## src/rtl/regfile_pkg.sv

```systemverilog
// Shared types and helpers for the RV32 integer register file.
package regfile_pkg;

    localparam int XLEN_DEF = 32;

    typedef enum logic {
        RF_INIT,
        RF_RUN
    } rf_state_t;

    function automatic int rf_aw(input int n);
        return $clog2(n);
    endfunction

endpackage

```

## src/rtl/regfile_rd_port.sv

```systemverilog
// One asynchronous read port: array mux with x0 and clear-sequence zero gating.
// Same-cycle forwarding of the write port is compiled in with REGFILE_BYPASS_EN.
module regfile_rd_port
    import regfile_pkg::*;
#(
    parameter int XLEN = XLEN_DEF,
    parameter int NREG = 32,
    parameter int AW   = rf_aw(NREG)
) (
    input  logic [NREG*XLEN-1:0] regs_flat,
    input  logic [AW-1:0]        addr,
    input  logic                 init_busy,
`ifdef REGFILE_BYPASS_EN
    input  logic                 fwd_en,
    input  logic [AW-1:0]        wa,
    input  logic [XLEN-1:0]      wd,
`endif
    output logic [XLEN-1:0]      data
);

    always_comb begin
        data = '0;
        if (!init_busy && addr != '0) begin
            data = regs_flat[addr*XLEN +: XLEN];
`ifdef REGFILE_BYPASS_EN
            // fwd_en already excludes x0 writes and the clear sequence
            if (fwd_en && wa == addr) begin
                data = wd;
            end
`endif
        end
    end

endmodule

```

## src/rtl/regfile_nport.sv

```systemverilog
// N-read / 1-write integer register file with a post-reset clear sequencer.
// Optional macro REGFILE_BYPASS_EN adds same-cycle write-to-read forwarding.
module regfile_nport
    import regfile_pkg::*;
#(
    parameter  int XLEN = XLEN_DEF,
    parameter  int NREG = 32,
    parameter  int NRD  = 2,
    localparam int AW   = rf_aw(NREG)
) (
    input  logic                CLK,
    input  logic                RST,
    input  logic [NRD*AW-1:0]   RD_ADDR,
    output logic [NRD*XLEN-1:0] RD_DATA,
    input  logic                WE,
    input  logic [AW-1:0]       WA,
    input  logic [XLEN-1:0]     WD,
    output logic                INIT_BUSY,
    output logic                WR_DROP
);

    rf_state_t             state;
    rf_state_t             state_nxt;
    logic [AW-1:0]         cnt;
    logic [AW-1:0]         cnt_nxt;
    logic                  wr_drop_q;
    logic                  wr_req;
    logic [XLEN-1:0]       mem [NREG];
    logic [NREG*XLEN-1:0]  regs_flat;

    assign wr_req    = WE && (WA != '0);
    assign INIT_BUSY = (state == RF_INIT);
    assign WR_DROP   = wr_drop_q;

    always_ff @(posedge CLK or posedge RST) begin
        if (RST) begin
            state     <= RF_INIT;
            cnt       <= AW'(1);
            wr_drop_q <= 1'b0;
        end else begin
            state     <= state_nxt;
            cnt       <= cnt_nxt;
            wr_drop_q <= (state == RF_INIT) && wr_req;
        end
    end

    always_comb begin
        state_nxt = state;
        cnt_nxt   = cnt;
        case (state)
            RF_INIT: begin
                cnt_nxt = cnt + AW'(1);
                if (cnt == AW'(NREG - 1)) begin
                    state_nxt = RF_RUN;
                end
            end
            RF_RUN: begin
                state_nxt = RF_RUN;
            end
            default: begin
                state_nxt = RF_INIT;
            end
        endcase
    end

    // Storage has no reset; the clear sequence zeroes it one entry per edge.
    always_ff @(posedge CLK) begin
        if (state == RF_INIT) begin
            mem[cnt] <= '0;
        end else if (wr_req) begin
            mem[WA] <= WD;
        end
    end

    for (genvar r = 0; r < NREG; r++) begin : g_flat
        assign regs_flat[r*XLEN +: XLEN] = mem[r];
    end

`ifdef REGFILE_BYPASS_EN
    logic fwd_en;
    assign fwd_en = (state == RF_RUN) && wr_req;
`endif

    for (genvar k = 0; k < NRD; k++) begin : g_rd
        regfile_rd_port #(
            .XLEN (XLEN),
            .NREG (NREG),
            .AW   (AW)
        ) u_rd_port (
            .regs_flat (regs_flat),
            .addr      (RD_ADDR[k*AW +: AW]),
            .init_busy (INIT_BUSY),
`ifdef REGFILE_BYPASS_EN
            .fwd_en    (fwd_en),
            .wa        (WA),
            .wd        (WD),
`endif
            .data      (RD_DATA[k*XLEN +: XLEN])
        );
    end

endmodule

```

## config.mk

```make
export PLATFORM = ihp-sg13g2
export DESIGN_NAME = regfile_nport
export DESIGN_NICKNAME = d
export VERILOG_FILES = /design/src/rtl/regfile_pkg.sv /design/src/rtl/regfile_rd_port.sv /design/src/rtl/regfile_nport.sv
export SDC_FILE = /design/constraint.sdc
export NUM_CORES = 1
export LEC_CHECK = 0
export BUFFER_PORTS_ARGS = -buffer_cell sg13g2_buf_1
export CORE_MARGIN = 20
export CORE_UTILIZATION = 50
export CTS_BUF_LIST = sg13g2_buf_4 sg13g2_buf_8
export CTS_CLUSTER_SIZE = 8
export DETAILED_ROUTE_END_ITERATION = 10
export PLACE_DENSITY = 0.71
export SLEW_MARGIN = 20
export SYNTH_ARGS = -nofsm -noshare
export SYNTH_HDL_FRONTEND = slang
export SYNTH_SLANG_ARGS = --single-unit
export TNS_END_PERCENT = 20
```

## constraint.sdc

```tcl
create_clock -name CLK -period 1.7 [get_ports CLK]
set_clock_uncertainty 0.05 [all_clocks]
set_input_delay 0.085 -clock CLK [delete_from_list [all_inputs] [get_ports CLK]]
set_output_delay 0.085 -clock CLK [all_outputs]
set_load 0.03 [all_outputs]
```

==> results of run 1 <==
[report_power, final]
| part | switching, W | total, W | internal, W |
|---|---|---|---|
| Clock | 0.00646 | 0.0142 | 0.00778 |
| Sequential | 0.000481 | 0.0345 | 0.0341 |
| Combinational | 0.00232 | 0.00513 | 0.00281 |
| Total | 0.00926 | 0.0539 | 0.0446 |
[metrics by stage]
step                      area [sq um]  power [W]  setup TNS, ns
after floorplan                 109000     0.0380              0
after global placement          116000     0.0396          -2.33
after detailed placement        116000     0.0397          -3.58
after CTS                       122000     0.0536          -3.36
after global routing            123000     0.0550          -9.54
final                           123000     0.0539         -0.356
[kinds of logic (layout without fill, tap and decap cells)]
logic type	Yosys count	in the layout	synth area share
compound gates	578	578	0.0618
xor+xnor	5	5	0.000711
buf+inv	527	1264	0.0619
flops	1031	1031	0.495
mux	1550	1550	0.351
other cells	1	1024	0.0000711
simple gates	327	327	0.0291
[worst max-delay path by stage]
stage                                  endpoint  slack, ns  depth (start not counted)
after CTS                           RD_DATA[50]      -0.17                          7
after global routing                RD_DATA[50]      -0.21                          7
final                               RD_DATA[50]      -0.10                         10
after floorplan           mem[19][24]$_DFFE_PP_       0.31                         10
after global placement              RD_DATA[50]      -0.20                         10
after detailed placement            RD_DATA[50]      -0.19                         10
[layer usage]
metal   global-route usage  part of all wire  vias to the layer above
Metal1                   -                 -                    19000
Metal2               0.305              0.49                    18800
Metal3               0.224              0.47                     1214
Metal4             0.00629             0.042                       27
Metal5            0.000723            0.0019                        -
[layout by cell type (no fill, tap or decap), drive strengths merged, types with 49 or more instances in the layout]
cell,count
o21ai,131
tiehi,1024
a21oi,190
nor2b,166
buf,1224
mux4,388
dfrbpq,1031
nand2,49
a221oi,156
a22oi,92
mux2,1162
[flip-flops by register name, indices dropped and copies added (netlist names)]
register,count
mem,1024
cnt,5
WR_DROP,1
state,1
[final cells by class]
cell class,count,area [sq um],area share
Timing Repair Buffer,1077,14900,0.121
Inverter,7,67.1,0.000548
Clock inverter,1,5.44,0.0000444
Multi-Input combinational cell,2460,45400,0.370
Sequential cell,1031,50600,0.413
Clock buffer,179,4220,0.0345
Tie cell,1024,7430,0.0607
[timing repair]
action                                  4_1_cts  5_1_grt
gates resized for setup                     123      130
endpoints found under the hold margin       301        0
endpoints found under the setup margin       99      464
setup buffers                                11       28
hold buffers                                 32        0
pin swaps                                    14       40
[worst max-delay path, stage by stage]
cell	delay, ns
buf_1	0.09
buf_16	0.11
buf_4	0.15
buf_4	0.18
buf_1	0.15
mux4_1	0.17
a22oi_1	0.08
a221oi_1	0.33
buf_4	0.21
buf_8	0.09
==> impl_metrics.json, run 1 <==
{
  "status": "finished, violations left",
  "violations": "max-fanout violations, negative setup slack",
  "grt_max_degree": 17,
  "max_freq_mhz": 555,
  "post-route-drc-count": 0,
  "area_growth_pct": 20.1,
  "wl_metal4_mm": 10.7,
  "power.leakage_nw": 5830,
  "fin_cells": 5779,
  "hold_viol": 0,
  "synth_area_leaders": "dfrbpq_1, mux2_1, mux4_1, a221oi_1, buf_2",
  "detail-route-antenna-nets": 0,
  "cts_buffer_depth": 4,
  "min_period_ns": 1.80,
  "core_region_area_sq_um": 201000,
  "ys.flop_type": "dfrbpq_1",
  "overflow": 0,
  "firstDrtPassIters": 5,
  "synth_common_cells": "mux2_1, dfrbpq_1, mux4_1",
  "hpwl_mm": 193,
  "wl_metal3_mm": 118,
  "crit_start": "RD_ADDR[7]",
  "h-tree-depth": 5,
  "vdd_drop_max_mv": 15.4,
  "wl_metal2_mm": 125,
  "clk_latency_ns": 0.46,
  "grt_pass1_wl_mm": 357,
  "critPathLaunchType": "input pin",
  "worstPathArrival_ns": 1.67,
  "worstRegToRegCells": 10,
  "syn-instance-count": 4019,
  "fanout_violations": 1,
  "die_w_microns": 492,
  "whs_ns": 0.0796,
  "post-route-util": 0.609,
  "diodes": 0,
  "critPathMaxFanout": 8,
  "grt_pass1_vias": 40300,
  "synth.top_cell.area_share": 0.495,
  "pin_count": 116,
  "vias_per_cell": 6.76,
  "dpl.cell_count": 5531,
  "cp_data_required_time_ns": 1.56,
  "maxCapViolations": 0,
  "cts_tree": "done",
  "syn-cell-area_sq_um": 102000,
  "cts_root_buf": "buf_8",
  "drt_wl_total_mm": 254,
  "ys_seq_area_frac": 0.495,
  "drtIter0Drc": 2469,
  "pwr_density_cell_nw_per_um2": 440,
  "yosysTopAreaCell": "dfrbpq_1",
  "r2r_end": "mem[9][11]$_DFFE_PP_",
  "end_kind": "primary output",
  "regToRegStartpoint": "state$_DFF_PP0_",
  "clkTransAtPathRegs_ns": 0.03,
  "nNetsFinal": 5829,
  "ys_ff_latch": 1031,
  "syn_area_per_cell_sq_um": 25.4,
  "grt.total_usage": 0.132,
  "synth.most_common_cell": "mux2_1",
  "dieArea_sq_um": 242000,
  "tapcell.inserted": 0,
  "core.rowCount": 118,
  "rsz0062_at_grt": "true",
  "fillCellCount": 9505,
  "yosysUniqueCellTypes": 36,
  "antenna_found_initial": 1,
  "holdCritPathClass": "in2reg",
  "die_y_microns": 492,
  "cts_buffers": 178,
  "r2r_slack_ns": 0.02,
  "port_buffers": 115,
  "final_max_slew_viol_count": 0,
  "wl_per_cell_microns": 44.0,
  "gp_congestion": 0.483,
  "hold_start": "WD[8]",
  "setup_slack_ns": -0.101,
  "tightestPinTransition_ns": 0.416,
  "slew_headroom": 0.834,
  "hold_path_end": "mem[26][8]$_DFFE_PP_",
  "drive_above_1_share": 0.164,
  "fin_crit_sh": 1.06,
  "dpl_worst_slack_ns": -0.188,
  "vias": 39000,
  "crit_type": "in2out",
  "cts_sinks": 1031,
  "ys_warn_count": 1,
  "hold_path_depth": 3,
  "initial_core_util": 0.507,
  "setup-violations-final": 12
}
Note: power is estimated with default switching activity, not from simulation.
==> run 2: changes to the inputs <==
--- a/config.mk
+++ b/config.mk
@@ -8,7 +8,6 @@
 export BUFFER_PORTS_ARGS = -buffer_cell sg13g2_buf_1
 export CORE_MARGIN = 20
 export CORE_UTILIZATION = 50
-export CTS_BUF_LIST = sg13g2_buf_4 sg13g2_buf_8
 export CTS_CLUSTER_SIZE = 8
 export DETAILED_ROUTE_END_ITERATION = 10
 export PLACE_DENSITY = 0.71
==> constraint.sdc (replaced) <==
create_clock -name CLK -period 1.7 [get_ports CLK]
set_clock_uncertainty 0.05 [all_clocks]
set_input_delay 0.34 -clock CLK [delete_from_list [all_inputs] [get_ports CLK]]
set_output_delay 0.34 -clock CLK [all_outputs]
set_load 0.03 [all_outputs]
==> impl_metrics.json, run 2 (synthesis gave the netlist of run 1 again) <==
{
  "status": "finished, violations left",
  "violations": "max-fanout violations, negative setup slack",
  "end_kind": "primary output",
  "hold_viol": 0,
  "diodes": 0,
  "wl_metal3_mm": 121,
  "clkTransAtPathRegs_ns": 0.02,
  "min_period_ns": 2.16,
  "vdd_drop_max_mv": 12.4,
  "slew_headroom": 0.841,
  "cts_tree": "done",
  "vias": 39900,
  "cts_root_buf": "buf_16",
  "tapcell.inserted": 0,
  "post-route-drc-count": 0,
  "fanout_violations": 1,
  "switching_power_w": 0.0107,
  "wl_metal2_mm": 127,
  "rsz0062_at_grt": "true",
  "clk_latency_ns": 0.41,
  "maxCapViolations": 0,
  "core_region_area_sq_um": 201000,
  "pwr_density_cell_nw_per_um2": 474,
  "worstPathArrival_ns": 1.77,
  "final_max_slew_viol_count": 0,
  "detail-route-antenna-nets": 0,
  "ctsHoldBuffers": 0,
  "holdCritPathClass": "in2reg",
  "critPathLaunchType": "input pin",
  "final_common_cell": "mux2_1",
  "power_frac_seq": 0.545,
  "pin_count": 116,
  "nNetsFinal": 6005,
  "final_cell_mix": "mux2_1, tiehi, dfrbpq_1, buf_8, mux4_1",
  "port_buffers": 115,
  "overflow": 0,
  "largest_reg_flops": 1024,
  "setup_slack_ns": -0.464,
  "fin_area_sq_um": 134000,
  "cts_sinks": 1031,
  "h-tree-depth": 5,
  "vias_per_cell": 6.69,
  "fin_crit_sh": 1.27,
  "dieArea_sq_um": 242000,
  "wl_metal4_mm": 10.2,
  "cp_data_required_time_ns": 1.31,
  "top_register": "mem",
  "gp_congestion": 0.497,
  "drive_above_1_share": 0.198,
  "fin_cells": 5955,
  "grt_max_degree": 17,
  "swShare": 0.168,
  "comb_power_share": 0.091,
  "crit_type": "in2out",
  "die_y_microns": 492,
  "cts_buffers": 178,
  "setup-violations-final": 64,
  "core.rowCount": 118,
  "initial_core_util": 0.507,
  "die_w_microns": 492,
  "antenna_found_initial": 2,
  "hpwl_mm": 196,
  "tightestPinTransition_ns": 0.398,
  "grt_pass1_vias": 41300,
  "cts_buffer_depth": 4,
  "max_freq_mhz": 462,
  "p_int_w": 0.0528,
  "pwr-share-clk": 0.363,
  "reg_top3": "mem x1024, cnt x5",
  "power.leakage_nw": 5530,
  "dpl.cell_count": 5727,
  "firstDrtPassIters": 6,
  "post_dp_cell_area_sq_um": 123000,
  "wl_per_cell_microns": 43.4,
  "grt_pass1_wl_mm": 364,
  "area_growth_pct": 31.3,
  "grt.total_usage": 0.134,
  "drt_wl_total_mm": 258,
  "critPathMaxFanout": 6,
  "drtIter0Drc": 2588
}
## run 2: cell count changes in the layout (fill, tap and decap cells not counted), sizes merged
cell and delta:
buf +208, dlygate4sd3 -32
## run 2: cell type report
| type | count | area [sq um] |
|---|---|---|
| Fill cell | 8363 | 67300 |
| Clock buffer | 179 | 8120 |
| Sequential cell | 1031 | 50500 |
| Clock inverter | 1 | 5.44 |
| Timing Repair Buffer | 1253 | 22400 |
| Tie cell | 1024 | 7430 |
| Multi-Input combinational cell | 2460 | 45400 |
| Inverter | 7 | 39.9 |
## run 2: per-stage QoR
stage | worst slack (ns) | util | setup TNS (ns) | power [W] | hold WS [ns]
after detailed placement | -0.901 | 0.613 | -64.78 | 0.0402 | 0.229
after global placement | -0.687 | 0.613 | -42.55 | 0.0402 | 0.228
after CTS | -0.440 | 0.660 | -21.76 | 0.0632 | 0.0548
final | -0.464 | 0.666 | -20.70 | 0.0635 | 0.165
after global routing | -0.557 | 0.666 | -27.19 | 0.0647 | 0.0916
after floorplan | -0.0133 | - | -0.594 | 0.0382 | 0.217
## run 2: worst max-delay path: stages
cell and delay [ns]:
buf_8 0.06, buf_8 0.07, nor2_2 0.13, buf_1 0.11
nand2b_1 0.10, buf_8 0.12, o21ai_1 0.21, buf_2 0.16
buf_16 0.09, buf_16 0.08, a221oi_1 0.08, buf_2 0.13
buf_8 0.08
## run 2: metal layers
metal	vias to the layer above	track usage	part of all wire
Metal1	19400	-	-
Metal2	19200	0.309	0.49
Metal3	1258	0.229	0.47
Metal4	12	0.00419	0.040
Metal5	-	0	0.00019
## run 2: path summary, 6_finish.rpt
| path | startpoint | end | slack, ns | cells past startpoint |
|---|---|---|---|---|
| min in group asynchronous | RST | state$_DFF_PP0_ | 0.24 | 2 |
| min | WE | WR_DROP$_DFF_PP0_ | 0.16 | 4 |
| max reg2reg | state$_DFF_PP0_ | mem[10][11]$_DFFE_PP_ | 0.14 | 9 |
| max in group asynchronous | RST | cnt[4]$_DFFE_PP0N_ | 1.34 | 2 |
| min reg2reg | mem[0][13]$_DFFE_PP_ | mem[0][13]$_DFFE_PP_ | 0.24 | 1 |
| max | RD_ADDR[2] | RD_DATA[20] | -0.46 | 13 |
## run 2: power groups by stage
| stage | logic [W] | clock network [W] | registers (W) |
|---|---|---|---|
| CTS | 0.00559 | 0.0230 | 0.0346 |
| detailed placement | 0.00539 | 0 | 0.0349 |
| floorplan | 0.00350 | 0 | 0.0347 |
| finish | 0.00580 | 0.0231 | 0.0346 |
| global placement | 0.00534 | 0 | 0.0348 |
| global route | 0.00608 | 0.0239 | 0.0347 |
## run 2: timing repair
| item | CTS | global route |
|---|---|---|
| resized for setup | 206 | 99 |
| endpoints found under the setup margin | 64 | 68 |
| pin swaps | 79 | 52 |
| setup buffers | 27 | 31 |
